**src/rtl/game_ctrl.sv**
```systemverilog
// Game state controller: collision detection, IDLE/PLAY/DYING/OVER FSM, BCD score and high score.
// Optional build macro GAME_CTRL_GODMODE_EN disables pipe collisions (ground/ceiling only).
module game_ctrl (
  input  logic        clk,
  input  logic        rst_n,
  input  logic        frame_en,
  input  logic        btn_flap,
  input  logic [11:0] bird_y,
  input  logic [11:0] pipe1_x,
  input  logic [11:0] pipe1_gap_y,
  input  logic [11:0] pipe2_x,
  input  logic [11:0] pipe2_gap_y,
  input  logic        score_pulse,
  output logic        game_active,
  output logic        game_over,
  output logic [1:0]  state,
  output logic        flap_pulse,
  output logic        collision,
  output logic [11:0] score_bcd,
  output logic [11:0] hi_score_bcd
);

  localparam int unsigned SCREEN_H     = 768;
  localparam int unsigned BIRD_X       = 300;
  localparam int unsigned BIRD_SIZE    = 32;
  localparam int unsigned PIPE_W       = 80;
  localparam int unsigned HALF_GAP     = 110;
  localparam int unsigned DEATH_FRAMES = 60;
  localparam int unsigned CNT_W        = 6;
  localparam int unsigned AW           = 13;

`ifdef GAME_CTRL_GODMODE_EN
  localparam logic PIPE_HIT_EN = 1'b0;
`else
  localparam logic PIPE_HIT_EN = 1'b1;
`endif

  typedef enum logic [1:0] {
    S_IDLE  = 2'd0,
    S_PLAY  = 2'd1,
    S_DYING = 2'd2,
    S_OVER  = 2'd3
  } state_t;

  state_t             state_q, state_nxt;
  logic               sync1, sync2, sync3;
  logic               flap_edge_c;
  logic [CNT_W-1:0]   death_cnt, cnt_nxt;
  logic [11:0]        score_nxt, hi_nxt;
  logic               flap_nxt, coll_nxt;
  logic               ground_c, ceil_c, pipe_c, hit_c;
  logic [AW-1:0]      bird_top, bird_bot;

  // Pipe hit: horizontal overlap and bird outside the gap (edge contact allowed)
  function automatic logic pipe_hit(input logic [11:0] px, input logic [11:0] gy,
                                    input logic [AW-1:0] top, input logic [AW-1:0] bot);
    logic [AW-1:0] x, g, gap_top, gap_bot;
    logic          h_ovl;
    x       = {1'b0, px};
    g       = {1'b0, gy};
    gap_top = (g < AW'(HALF_GAP)) ? '0 : g - AW'(HALF_GAP);
    gap_bot = g + AW'(HALF_GAP);
    h_ovl   = (x < AW'(BIRD_X + BIRD_SIZE)) && ((x + AW'(PIPE_W)) > AW'(BIRD_X));
    return h_ovl && ((top < gap_top) || (bot > gap_bot));
  endfunction

  // Saturating 3-digit BCD increment
  function automatic logic [11:0] bcd_inc(input logic [11:0] v);
    logic [3:0] h, t, o;
    {h, t, o} = v;
    if (v == 12'h999) return v;
    if (o == 4'd9) begin
      o = 4'd0;
      if (t == 4'd9) begin
        t = 4'd0;
        h = h + 4'd1;
      end else begin
        t = t + 4'd1;
      end
    end else begin
      o = o + 4'd1;
    end
    return {h, t, o};
  endfunction

  assign flap_edge_c = sync2 & ~sync3;
  assign bird_top    = {1'b0, bird_y};
  assign bird_bot    = bird_top + AW'(BIRD_SIZE);
  assign ground_c    = bird_bot >= AW'(SCREEN_H);
  assign ceil_c      = bird_y[11];
  assign pipe_c      = pipe_hit(pipe1_x, pipe1_gap_y, bird_top, bird_bot) |
                       pipe_hit(pipe2_x, pipe2_gap_y, bird_top, bird_bot);
  assign hit_c       = ground_c | ceil_c | (PIPE_HIT_EN & pipe_c);
  assign state       = state_q;

  // State register plus registered outputs
  always_ff @(posedge clk or negedge rst_n) begin
    if (!rst_n) begin
      state_q      <= S_IDLE;
      sync1        <= 1'b0;
      sync2        <= 1'b0;
      sync3        <= 1'b0;
      death_cnt    <= '0;
      score_bcd    <= '0;
      hi_score_bcd <= '0;
      flap_pulse   <= 1'b0;
      collision    <= 1'b0;
      game_active  <= 1'b0;
      game_over    <= 1'b0;
    end else begin
      state_q      <= state_nxt;
      sync1        <= btn_flap;
      sync2        <= sync1;
      sync3        <= sync2;
      death_cnt    <= cnt_nxt;
      score_bcd    <= score_nxt;
      hi_score_bcd <= hi_nxt;
      flap_pulse   <= flap_nxt;
      collision    <= coll_nxt;
      game_active  <= (state_nxt == S_PLAY);
      game_over    <= (state_nxt == S_OVER);
    end
  end

  // Next-state and output logic
  always_comb begin
    state_nxt = state_q;
    score_nxt = score_bcd;
    hi_nxt    = hi_score_bcd;
    cnt_nxt   = death_cnt;
    flap_nxt  = 1'b0;
    coll_nxt  = 1'b0;
    case (state_q)
      S_IDLE: begin
        if (flap_edge_c) begin
          state_nxt = S_PLAY;
          score_nxt = '0;
          flap_nxt  = 1'b1;
        end
      end
      S_PLAY: begin
        if (flap_edge_c) flap_nxt = 1'b1;
        if (score_pulse) score_nxt = bcd_inc(score_bcd);
        if (frame_en && hit_c) begin
          coll_nxt  = 1'b1;
          state_nxt = S_DYING;
          cnt_nxt   = '0;
        end
      end
      S_DYING: begin
        if (frame_en) begin
          if (death_cnt == CNT_W'(DEATH_FRAMES - 1)) begin
            state_nxt = S_OVER;
            // Packed BCD digits compare correctly as a plain binary value
            if (score_bcd > hi_score_bcd) hi_nxt = score_bcd;
          end else begin
            cnt_nxt = death_cnt + CNT_W'(1);
          end
        end
      end
      S_OVER: begin
        if (flap_edge_c) state_nxt = S_IDLE;
      end
      default: state_nxt = S_IDLE;
    endcase
  end

endmodule

```
**config.mk**
```make
export PLATFORM = asap7
export DESIGN_NAME = game_ctrl
export DESIGN_NICKNAME = d
export VERILOG_FILES = /design/src/rtl/game_ctrl.sv
export SDC_FILE = /design/constraint.sdc
export NUM_CORES = 1
export LEC_CHECK = 0
export BUFFER_PORTS_ARGS = -buffer_cell BUFx2_ASAP7_75t_R
export CORE_MARGIN = 1.5
export CORE_UTILIZATION = 53
export CORNER = TC
export CTS_CLUSTER_DIAMETER = 5
export CTS_CLUSTER_SIZE = 14
export DETAILED_ROUTE_END_ITERATION = 16
export HOLD_SLACK_MARGIN = 8.0
export PLACE_DENSITY = 0.91
export SYNTH_ARGS = -nofsm -noshare
export SYNTH_HDL_FRONTEND = slang
export SYNTH_SLANG_ARGS = --single-unit
export TNS_END_PERCENT = 20
```
**constraint.sdc**
```tcl
# times in ps, capacitances in fF
create_clock -name clk -period 445 [get_ports clk]
set_input_delay 89 -clock clk [delete_from_list [all_inputs] [get_ports clk]]
set_output_delay 89 -clock clk [all_outputs]
set_load 1 [all_outputs]
```
Yosys cells after proc, flatten, opt, wreduce, memory -nomap -nowiden
Index checks and enable logic that the tools add are counted.
{"block": "classes", "div_mod_pow": 0, "bitwise": 5, "magnitude_cmp": 12, "muxes": 28, "n_mul": 0, "n_reduce_logical": 16, "addsub": 11, "shift": 0, "n_eq_ne": 17}
{"operator": "adder 12 x 7 -> 13 bit (second input constant)", "n": 4}
{"operator": "two-way mux 12 bit", "n": 3}
{"operator": "> comparator 13 bit", "n": 2}
{"operator": "> comparator 13 x 9 -> 1 bit (second input constant)", "n": 2}
{"operator": "less-than comparator 12 x 13 -> 1 bit", "n": 2}
{"operator": "two-way mux 13 bit", "n": 2}
{"operator": "subtractor 12 x 7 -> 13 bit (second input constant)", "n": 2}
{"operator": "less-than comparator 12 x 7 -> 1 bit (second input constant)", "n": 2}
{"operator": "less-than comparator 12 x 9 -> 1 bit (second input constant)", "n": 2}
{"operator": "case mux 12 bit (2 select lines)", "n": 1}
{"operator": "two-way mux 4 bit", "n": 5}
{"operator": "two-way mux 6 bit", "n": 3}
{"operator": "adder 12 x 6 -> 13 bit (second input constant)", "n": 1}
{"operator": "greater-or-equal comparator 13 x 10 -> 1 bit (second input constant)", "n": 1}
{"operator": "adder 4 x 1 -> 4 bit (second input constant)", "n": 3}
{"operator": "== test 12 bit (second input constant)", "n": 1}
{"operator": "> comparator 12 bit", "n": 1}
{"operator": "case mux 6 bit (2 select lines)", "n": 1}
{"operator": "AND reduction 4 bit", "n": 3}
{"operator": "two-way mux 2 bit", "n": 5}
{"operator": "!= test 2 bit (second input constant)", "n": 5}
{"operator": "!= test 3 bit (second input constant)", "n": 3}
{"operator": "== test 4 bit (second input constant)", "n": 2}
{"operator": "case mux 2 bit (4 select lines)", "n": 1}
{"operator": "other kinds (15)", "n": 32}
{"block": "word_totals", "memories": 0, "word_cells": 102, "output_inout_bits": 30, "romBits": 0, "input_bits": 65, "latch_bits": 0, "ramBits": 0, "ff_bits": 39}

Depth between registers and ports, before layout
Gate-level depths: netlist of the first run.
{"block": "logic_depth", "ltp_word": 11, "mapped_depth": 13, "ltp_nobuf": 11}

Worst setup path after synthesis of the first run
OpenSTA, ideal clock, no wires.
{"block": "synth_timing", "path_kind": "input-to-reg", "start": "input port bird_y[7]", "end": "register death_cnt[1]", "setup_time_ps": 8.4, "arrival_time_ps": 474.1, "cell_stages": 12, "t_required_ps": 436.6, "path_buffers": 2, "path_slack_ps": -37.5, "path_cell_list": "BUFx6f -> AND3x1 -> XNOR2x2 -> BUFx3 -> OA21x2 -> OR5x1 -> OR4x1 -> AO211x2 -> OA211x2 -> OA221x2 -> AO21x1 -> AO21x2"}
{"block": "synth_via", "elab_chain_cells": 9, "elab_cells_between_ends": 16, "cone_classes": "1 x add/sub; 5 x order compare; 1 x eq/ne; 3 x bitwise; 6 x reduce/logical"}
{"item": "start, declared", "line_no": "8", "rtl": "input logic [11:0] bird_y,"}
{"item": "adder 12 x 6 -> 13 bit", "line_no": "88", "rtl": "assign bird_bot = bird_top + AW'(BIRD_SIZE);"}
{"item": "> comparator 13 bit", "line_no": "64", "rtl": "return h_ovl && ((top < gap_top) || (bot > gap_bot));"}
{"item": "logical OR 1 bit", "line_no": "64"}
{"item": "logical AND 1 bit", "line_no": "64"}
{"item": "OR 1 bit", "line_no": "91", "rtl": "assign pipe_c = pipe_hit(pipe1_x, pipe1_gap_y, bird_top, bird_bot) |"}
{"item": "OR 1 bit *", "line_no": "93", "rtl": "assign hit_c = ground_c | ceil_c | (PIPE_HIT_EN & pipe_c);"}
{"item": "logical AND 1 bit *", "line_no": "144", "rtl": "if (frame_en && hit_c) begin"}
{"item": "!= test 2 bit (no line) *"}
{"item": "AND reduction 4 bit (no line) *"}
{"item": "end signal, assigned", "line_no": "115", "rtl": "death_cnt <= cnt_nxt;"}
{"item": "end, declared", "line_no": "48", "rtl": "logic [CNT_W-1:0] death_cnt, cnt_nxt;"}
Mark *: on every way between the ends. The rest lies on a longest branch, timed or not.
A chain may end at the register's enable or synchronous reset.

Worst setup path after layout of the first run
{"block": "layout_timing", "start": "input port bird_y[5]", "end": "register death_cnt[1]"}
Same word-level chain as after synthesis.

==> impl_metrics.yaml, run 1 <==
yosys:
  synthFlopType: "DFFASRHQNx1"
  yosys.cell_types.count: 46
  synth_top_cell_area_share_pct: 20.1
  yosysTopAreaCell: "DFFASRHQNx1"
  ys_ff_latch: 39
  synthCells: 623
  yosys_warnings: 1
  yosysSeqAreaShare_pct: 20.1
  synth.avg_cell_area_um2: 0.118
  yosys-top-cells-area: "DFFASRHQNx1 (20%), XNOR2x2 (7.2%), AO21x1 (6.7%)"
  async_flop_share_pct: 100
  synth_area_um2: 73.5
final_layout:
  nFillCells: 624
  multi_input_area_um2: 52.2
  final-seq-area_um2: 14.8
  design_area_um2: 92.2
  area_growth_pct: 25.4
  nets: 896
  final_cell_mix: "BUFx3 (96), BUFx2 (95), INVx1 (82)"
  final_common_cell: "BUFx3"
  fin_util_pct: 67.8
  drive_gt1_share_pct: 46.9
  diodes: 0
timing:
  timing.final.crit_share_pct: 99.5
  clock.fmax_mhz: 2260
  max_slew_margin_pct: 45.9
  period_minus_slack_ps: 443
  fin_ws_ps: 2.16
  fin_skew_ps: 3.56
  worst_pin_slew_ps: 173
  rsz0062_at_grt: "no"
  setup_violations: 0
  finalHoldViolations: 0
  finalMaxSlewViolations: 0
  fin_setup_tns_ps: 0
placement:
  dpl_worst_slack_ps: -54.7
  port_buffers: 94
  dpl.hpwl_mm: 1.48
  routabilityCongestion: 0.579
  placed_area_um2: 91.6
clocking:
  cts-root-buf: "BUFx4"
  hold_buffers: 0
  htree_levels: 2
  clock_sinks: 39
  path_clk_slew_ps: 23
  cts_tree: "built"
  clock_path_buffers: 2
  clk_latency_ps: 56
  cts_made_buffers: 5
pwr:
  power_density_nw_per_um2: 4660
  switching_share_pct: 41.0
  p_switching_uw: 176
  p_leak_nw: 76.7
  clock_power_share_pct: 13.2
  seq_power_share_pct: 28.5
  peakVddDrop_mv: 2.10
  power.internal_uw: 254
  p_comb_share_pct: 58.4
floorplan:
  coreArea_um2: 136
  fp.dieH_um: 14.8
  die_x_um: 14.8
  rows: 43
  ioPinCount: 95
  die_area_um2: 218
  initial_core_util_pct: 54.1
critical_path:
  slowest_delay_ps: 50
  critPathMostFrequentCell: "OR4x1"
  crit_path_end_kind: "register"
  startpoint: "bird_y[5]"
  crit_chain: "BUFx2 > AND2x4 > AND3x4 > OR4x1 > XOR2x2 > OR5x1 > OR4x1 > AO211x2 > OA211x2 > OA221x2 > AO21x1 > AO21x2"
  crit_fanout: 10
  worstPathRequired_ps: 495
  arrival_ps: 493
  worstSetupPathType: "input port to register"
  cp_slowest_cell: "OA221x2"
  r2r-start: "score_bcd[9]$_DFFE_PN0P_"
  startpoint_type: "input port"
global_routing:
  grt_use_total_pct: 9.51
  grt-ovfl-total: 0
  grt_pass1_vias: 6370
  grt_max_degree: 40
  grt_first_pass_wirelength_mm: 2.80
detailed_routing:
  wl_per_cell_um: 1.90
  drc: 0
  vias: 6610
  vias_per_cell: 7.21
  first_iter_violations: 135
  wl_mm: 1.75
  dr.pass1.iters: 4
  antenna_left: 0
worst_hold_path:
  min_path_type: "input port to register"
  min_from: "btn_flap"
run_status:
  status: "complete, no violations"
job:
  max_cap_viol_count: 0
==> path summary, 6_finish.rpt <==
path / end / slack (ps) / cells past startpoint
worst max-delay path: death_cnt[1]$_DFFE_PN0P_ / 2 / 12
worst min-delay path: sync1$_DFF_PN0_ / 32 / 1
worst max register to register: hi_score_bcd[2]$_DFFE_PN0P_ / 45 / 9
worst min register to register: sync2$_DFF_PN0_ / 50 / 1
max in group asynchronous: score_bcd[10]$_DFFE_PN0P_ / 348 / 1
min in group asynchronous: sync1$_DFF_PN0_ / 59 / 1
==> flip-flops by register name, indices dropped and copies added, names as in the netlist <==
name / flops
state: 2
sync2: 1
flap_pulse: 1
death_cnt: 6
game_over: 1
hi_score_bcd: 12
collision: 1
game_active: 1
sync1: 1
sync3: 1
score_bcd: 12
==> synthesized netlist by cell type, types with 5 or more instances <==
master and instances:
AND3x1 31, AOI21x1 10, OA31x2 5, OR3x1 29, BUFx2 28, XNOR2x2 33
AO21x1 56, INVx1 82, AND2x2 28, DFFASRHQNx1 39, XOR2x2 9, AOI22x1 6
NOR2x1 18, BUFx6f 6, MAJx2 10, AOI211x1 5, OR4x1 12, OR2x2 14
OA21x2 47, AO221x1 5, AND4x1 15, AND5x1 8, OA211x2 11, AO32x1 7
OAI21x1 18, NAND2x1 43
==> per-layer routing <==
layer / vias to the layer above / share of wire (%) / routed length [um] / GRT usage (%)
M2: 3558 / 32 / 559 / 19.8
M3: 411 / 54 / 950 / 21.6
M6: 0 / 0 / 0 / 0
M1: 2583 / - / - / -
M4: 58 / 9.2 / 161 / 1.47
M7: - / 0 / 0 / 0
M5: 0 / 4.2 / 74 / 2.71
==> through the flow <==
| step | hold WS, ps | std cells | total power [mW] |
|---|---|---|---|
| floorplan | 46.6 | 661 | 0.307 |
| CTS | 30.8 | 917 | 0.430 |
| finish | 32.1 | 917 | 0.430 |
| detailed placement | 50.5 | 910 | 0.374 |
| global placement | 48.3 | 910 | 0.367 |
| global route | 29.3 | 917 | 0.446 |
==> power by group through the flow <==
stage | clock network [mW] | registers, mW | logic, mW
after floorplan | 0 | 0.119 | 0.187
after global routing | 0.0605 | 0.124 | 0.262
after detailed placement | 0 | 0.125 | 0.249
after global placement | 0 | 0.124 | 0.243
after CTS | 0.0574 | 0.122 | 0.250
final | 0.0567 | 0.122 | 0.251
==> what timing repair did <==
| item | CTS | global route |
|---|---|---|
| setup buffers | 0 | 0 |
| endpoints found under the setup margin | 0 | 1 |
| resized for setup | 0 | 0 |
| hold endpoints to repair | 0 | 0 |
==> logic make-up (layout without fill, tap and decap cells) <==
family | count (synthesis) | count (layout) | synth area share [%]
adders and majority gates | 10 | 10 | 1.78
xor gates and xnor gates | 44 | 44 | 9.64
DFF | 39 | 39 | 20.1
buffers and inverters | 120 | 290 | 9.32
other | 1 | 39 | 0.0595
AOI/OAI and AO/OA | 198 | 198 | 32.0
and+or+nand+nor | 211 | 211 | 27.1
==> worst max-delay path, delay by kind of cell <==
| kind | cells | cell delay [ps] |
|---|---|---|
| XOR/XNOR | 1 | 30 |
| AND/OR/NAND/NOR | 5 | 176 |
| AO/OA/AOI/OAI | 5 | 165 |
| buffers and inverters | 1 | 30 |
==> layout make-up <==
| type | count | area share, % |
|---|---|---|
| clock inverters | 1 | 0.0790 |
| tie cells | 39 | 1.85 |
| multi-input cells | 463 | 56.5 |
| clock buffers | 6 | 0.632 |
| well taps | 86 | 2.72 |
| repair buffers | 201 | 18.3 |
| flip-flops and latches | 39 | 16.0 |
| inverters | 82 | 3.89 |
Note: power is estimated with default switching activity, not from simulation.
==> run 2, diff against run 1 <==
==> constraint.sdc (replaced) <==
# times in ps, capacitances in fF
create_clock -name clk -period 445 [get_ports clk]
set_input_delay 22.25 -clock clk [delete_from_list [all_inputs] [get_ports clk]]
set_output_delay 22.25 -clock clk [all_outputs]
set_load 1 [all_outputs]
==> run 2 against run 1 <==
Maximum frequency grew 11%. Sequential power is essentially flat. First-iteration DRC count shrank 3.7%. Clock-buffer cell count grew 1. Clock skew is essentially flat. Critical path depth shrank 3. Flip-flop and latch count is the same. Non-clock buffer count shrank 83. Global-route usage shrank 1.2 points.
==> impl_metrics.yaml, run 2 (synthesis results as in run 1) <==
global_routing:
  grt_first_pass_wirelength_mm: 2.45
  grt_max_degree: 40
  grt_pass1_vias: 5441
  grt_use_total_pct: 8.34
  grt-ovfl-total: 0
detailed_routing:
  vias: 6185
  drc: 0
  first_iter_violations: 130
  antenna_left: 0
  dr.pass1.iters: 4
  wl_mm: 1.54
  wl_per_cell_um: 1.85
  vias_per_cell: 7.41
clocking:
  clk_latency_ps: 57
  cts_tree: "built"
  clock_path_buffers: 2
  clock_sinks: 39
  cts_made_buffers: 5
  cts_setup_buffers: 0
  cts-root-buf: "BUFx4"
  hold_buffers: 5
  htree_levels: 2
  cts_resized: 0
  path_clk_slew_ps: 24
critical_path:
  reg2reg_to: "hi_score_bcd[8]$_DFFE_PN0P_"
  startpoint: "score_bcd[9]$_DFFE_PN0P_"
  worstPathRequired_ps: 487
  cp_slowest_cell: "DFFASRHQNx1"
  crit_path_end_kind: "register"
  crit_fanout: 24
  crit_chain: "XNOR2x2 > AND4x1 > INVx1 > OR4x1 > OA211x2 > OR5x1 > BUFx3 > NAND2x1 > OA21x2"
  slowest_delay_ps: 84
  startpoint_type: "register"
  r2r_cells: 9
  endpoint: "hi_score_bcd[8]$_DFFE_PN0P_"
  worstSetupPathType: "register to register"
  r2r-start: "score_bcd[9]$_DFFE_PN0P_"
  arrival_ps: 443
  rrSetupSlack_ps: 44
timing:
  fin_hold_ws_ps: 6.60
  worst_pin_slew_ps: 176
  period_minus_slack_ps: 401
  clock.fmax_mhz: 2500
  rsz0062_at_grt: "no"
  fin_ws_ps: 44.3
  fin_setup_tns_ps: 0
  max_slew_margin_pct: 44.9
  finalHoldViolations: 0
  fin_skew_ps: 3.59
  setup_violations: 0
  finalMaxSlewViolations: 0
  timing.final.crit_share_pct: 90.0
pwr:
  power_density_nw_per_um2: 5020
  p_leak_nw: 65.3
  peakVddDrop_mv: 2.35
  total_power_uw: 423
floorplan:
  rows: 43
  die_x_um: 14.8
  ioPinCount: 95
  fp.dieH_um: 14.8
  die_area_um2: 218
  initial_core_util_pct: 54.1
  coreArea_um2: 136
final_layout:
  fin_cells: 835
  design_area_um2: 84.3
  area_growth_pct: 14.6
  drive_gt1_share_pct: 40.9
  final_cell_mix: "BUFx2 (100), INVx1 (82), AO21x1 (56)"
  nets: 813
  multi_input_area_um2: 51.9
  diodes: 0
  nFillCells: 700
  final_common_cell: "BUFx2"
  final-seq-area_um2: 14.8
  top_regs: "hi_score_bcd: 12 flops, score_bcd: 12 flops, death_cnt: 6 flops"
  fin_util_pct: 61.9
placement:
  routabilityCongestion: 0.585
  dpl.hpwl_mm: 1.26
  placed_area_um2: 82.9
  dpl_worst_slack_ps: 9.62
  port_buffers: 94
  dpl.cell_count: 821
job:
  max_cap_viol_count: 0
worst_hold_path:
  min_path_type: "input port to async pin"
run_status:
  status: "complete, no violations"
run 2: cell types whose count changed in the layout (fill, tap and decap cells not counted), sizes merged:
| cell | delta |
|---|---|
| BUF | -82 |
run 2: critical path: cells and delay by family (launching register included):
kind	cells	cell delay (ps)
buffers and inverters	2	51
AOI/OAI and AO/OA	2	58
xor gates and xnor gates	1	38
and+or+nand+nor	4	144
DFF	1	84
run 2: routing by layer:
metal,up-vias,routed length (um),GRT usage (%)
M7,-,0,0
M6,0,0,0
M5,0,65,2.18
M4,59,154,1.84
M3,371,778,17.6
M2,3335,543,18.6
M1,2420,-,-
run 2: area by class of cell:
cell class	count	area share [%]
clock buffers	7	1.06
clock inverters	1	0.0865
inverters	82	4.26
multi-input cells	463	61.5
flip-flops and latches	39	17.5
well taps	86	2.98
tie cells	39	2.02
repair buffers	118	10.5
run 2: worst min path at each step:
stage               slack [ps]  depth (start not counted)             endpoint
global route                13                          2      sync2$_DFF_PN0_
detailed placement          28                          1      sync1$_DFF_PN0_
floorplan                    1                          0  collision$_DFF_PN0_
CTS                          8                          3  collision$_DFF_PN0_
finish                       7                          2      sync2$_DFF_PN0_
global placement            28                          1      sync1$_DFF_PN0_
run 2: power breakdown:
part | leakage, nW | switching [mW] | internal [mW]
Combinational | 57.5 | 0.116 | 0.111
Sequential | 6.61 | 0.0208 | 0.102
Clock | 1.22 | 0.0353 | 0.0381
Total | 65.3 | 0.172 | 0.251
==> run 3, diff against run 2 <==
--- a/config.mk
+++ b/config.mk
@@ -7,13 +7,13 @@
 export LEC_CHECK = 0
 export BUFFER_PORTS_ARGS = -buffer_cell BUFx2_ASAP7_75t_R
 export CORE_MARGIN = 1.5
-export CORE_UTILIZATION = 53
+export CORE_UTILIZATION = 55
 export CORNER = TC
 export CTS_CLUSTER_DIAMETER = 5
 export CTS_CLUSTER_SIZE = 14
 export DETAILED_ROUTE_END_ITERATION = 16
 export HOLD_SLACK_MARGIN = 8.0
-export PLACE_DENSITY = 0.91
+export PLACE_DENSITY = 0.9
 export SYNTH_ARGS = -nofsm -noshare
 export SYNTH_HDL_FRONTEND = slang
 export SYNTH_SLANG_ARGS = --single-unit
==> constraint.sdc (replaced) <==
# times in ps, capacitances in fF
create_clock -name clk -period 450 [get_ports clk]
set_input_delay 22.5 -clock clk [delete_from_list [all_inputs] [get_ports clk]]
set_output_delay 22.5 -clock clk [all_outputs]
set_load 1 [all_outputs]
==> run 3 against run 2 <==
Critical path depth stayed put. Flip-flop and latch count stayed put. Clock skew is 0.27 ps higher. Sequential power hardly changed. Power is 1.2% lower. Cell count is 0.72% lower. Via count is 0.34% lower. Register-to-register slack better by 4 ps. Utilization is 2.4 points higher. Die area is 2.9% lower. Clock power is 3.7% lower. Global-route usage is 0.72 points higher. Critical path type unchanged. Largest cell class unchanged.
==> impl_metrics.yaml, run 3 (synthesis results as in run 1) <==
timing:
  fin_setup_tns_ps: 0
  max_slew_margin_pct: 45.3
  worst_pin_slew_ps: 175
  rsz0062_at_grt: "no"
  clock.fmax_mhz: 2490
  finalMaxSlewViolations: 0
  period_minus_slack_ps: 402
  timing.final.crit_share_pct: 89.2
  fin_ws_ps: 48.5
  setup_violations: 0
  fin_skew_ps: 3.86
  finalHoldViolations: 0
worst_hold_path:
  min_path_type: "input port to async pin"
critical_path:
  worstSetupPathType: "register to register"
  worstPathRequired_ps: 492
  arrival_ps: 444
  startpoint_type: "register"
  crit_fanout: 24
  crit_path_end_kind: "register"
clocking:
  cts_setup_buffers: 0
  cts_tree: "built"
  path_clk_slew_ps: 24
  clock_path_buffers: 2
  clk_latency_ps: 56
  cts-root-buf: "BUFx4"
  cts_made_buffers: 5
  clock_sinks: 39
  htree_levels: 2
floorplan:
  coreArea_um2: 130
  die_x_um: 14.6
  fp.dieH_um: 14.6
  ioPinCount: 95
  die_area_um2: 212
  initial_core_util_pct: 56.4
  rows: 42
detailed_routing:
  wl_per_cell_um: 1.97
  first_iter_violations: 163
  vias_per_cell: 7.44
  drc: 0
  wl_mm: 1.63
  vias: 6164
  antenna_left: 0
  dr.pass1.iters: 4
final_layout:
  nets: 809
  diodes: 0
  top_regs: "hi_score_bcd: 12 flops, score_bcd: 12 flops, death_cnt: 6 flops"
  final_common_cell: "BUFx2"
  multi_input_area_um2: 51.9
  drive_gt1_share_pct: 40.5
  area_growth_pct: 14.0
  design_area_um2: 83.9
  final_cell_mix: "BUFx2 (99), INVx1 (82), AO21x1 (56)"
  nFillCells: 628
  final-seq-area_um2: 14.8
pwr:
  power_density_nw_per_um2: 4990
  p_leak_nw: 64.9
  total_power_uw: 418
  peakVddDrop_mv: 2.02
placement:
  dpl_worst_slack_ps: 6.79
  placed_area_um2: 82.6
  routabilityCongestion: 0.570
  dpl.hpwl_mm: 1.35
  port_buffers: 94
global_routing:
  grt_first_pass_wirelength_mm: 2.66
  grt_max_degree: 40
  grt_use_total_pct: 9.07
  grt_pass1_vias: 5766
  grt-ovfl-total: 0
job:
  max_cap_viol_count: 0
run_status:
  status: "complete, no violations"
-- run 3: changes by cell type in the layout (fill, tap and decap cells not counted), sizes merged --
cell / previous run / this run
BUF: 125 / 121
-- run 3: routing by layer --
metal	up-vias	wire, um	global-route usage (%)
M1	2410	-	-
M2	3297	548	19.8
M3	404	841	19.6
M4	53	179	2.21
M5	0	59	2.06
M6	0	0	0
M7	-	0	0
-- run 3: timing repair --
action | 4_1_cts | 5_1_grt
gates resized for setup | 0 | 0
hold buffers | 5 | 0
hold endpoints to repair | 42 | 0
-- run 3: stage by stage --
step	util, %	hold WS, ps	instances
after global placement	63.3	29.5	816
after detailed placement	63.3	29.4	816
after CTS	64.3	9.84	829
final	64.3	8.32	829
after floorplan	-	1.34	661
after global routing	64.3	10.4	829
-- run 3: where the power goes --
group / switching [mW] / leakage, nW / internal [mW]
clock network: 0.0347 / 1.18 / 0.0360
logic: 0.117 / 57.1 / 0.109
registers: 0.0209 / 6.61 / 0.101
-- run 3: critical path, stage by stage, from the launching register on --
cell and delay [ps]:
DFFASRHQNx1 83, XNOR2x2 38, AND4x1 37, INVx1 12, OR4x1 40, OA211x2 35
OR5x1 46, BUFx3 41, NAND2x1 22, OA21x2 24
-- run 3: path summary, 6_finish.rpt --
kind	start	endpoint	slack, ps	depth (start not counted)
max in group asynchronous	rst_n	sync2$_DFF_PN0_	402	2
min reg2reg	sync1$_DFF_PN0_	sync2$_DFF_PN0_	46	1
max	score_bcd[9]$_DFFE_PN0P_	hi_score_bcd[11]$_DFFE_PN0P_	48	9
max reg2reg	score_bcd[9]$_DFFE_PN0P_	hi_score_bcd[11]$_DFFE_PN0P_	48	9
min in group clk	frame_en	collision$_DFF_PN0_	10	3
min	rst_n	game_over$_DFF_PN0_	8	2
-- run 3: layout make-up --
type / count / area share, %
clock buffers: 7 / 1.03
inverters: 82 / 4.28
tie cells: 39 / 2.03
multi-input cells: 463 / 61.8
clock inverters: 1 / 0.104
flip-flops and latches: 39 / 17.6
repair buffers: 114 / 10.2
well taps: 84 / 2.92
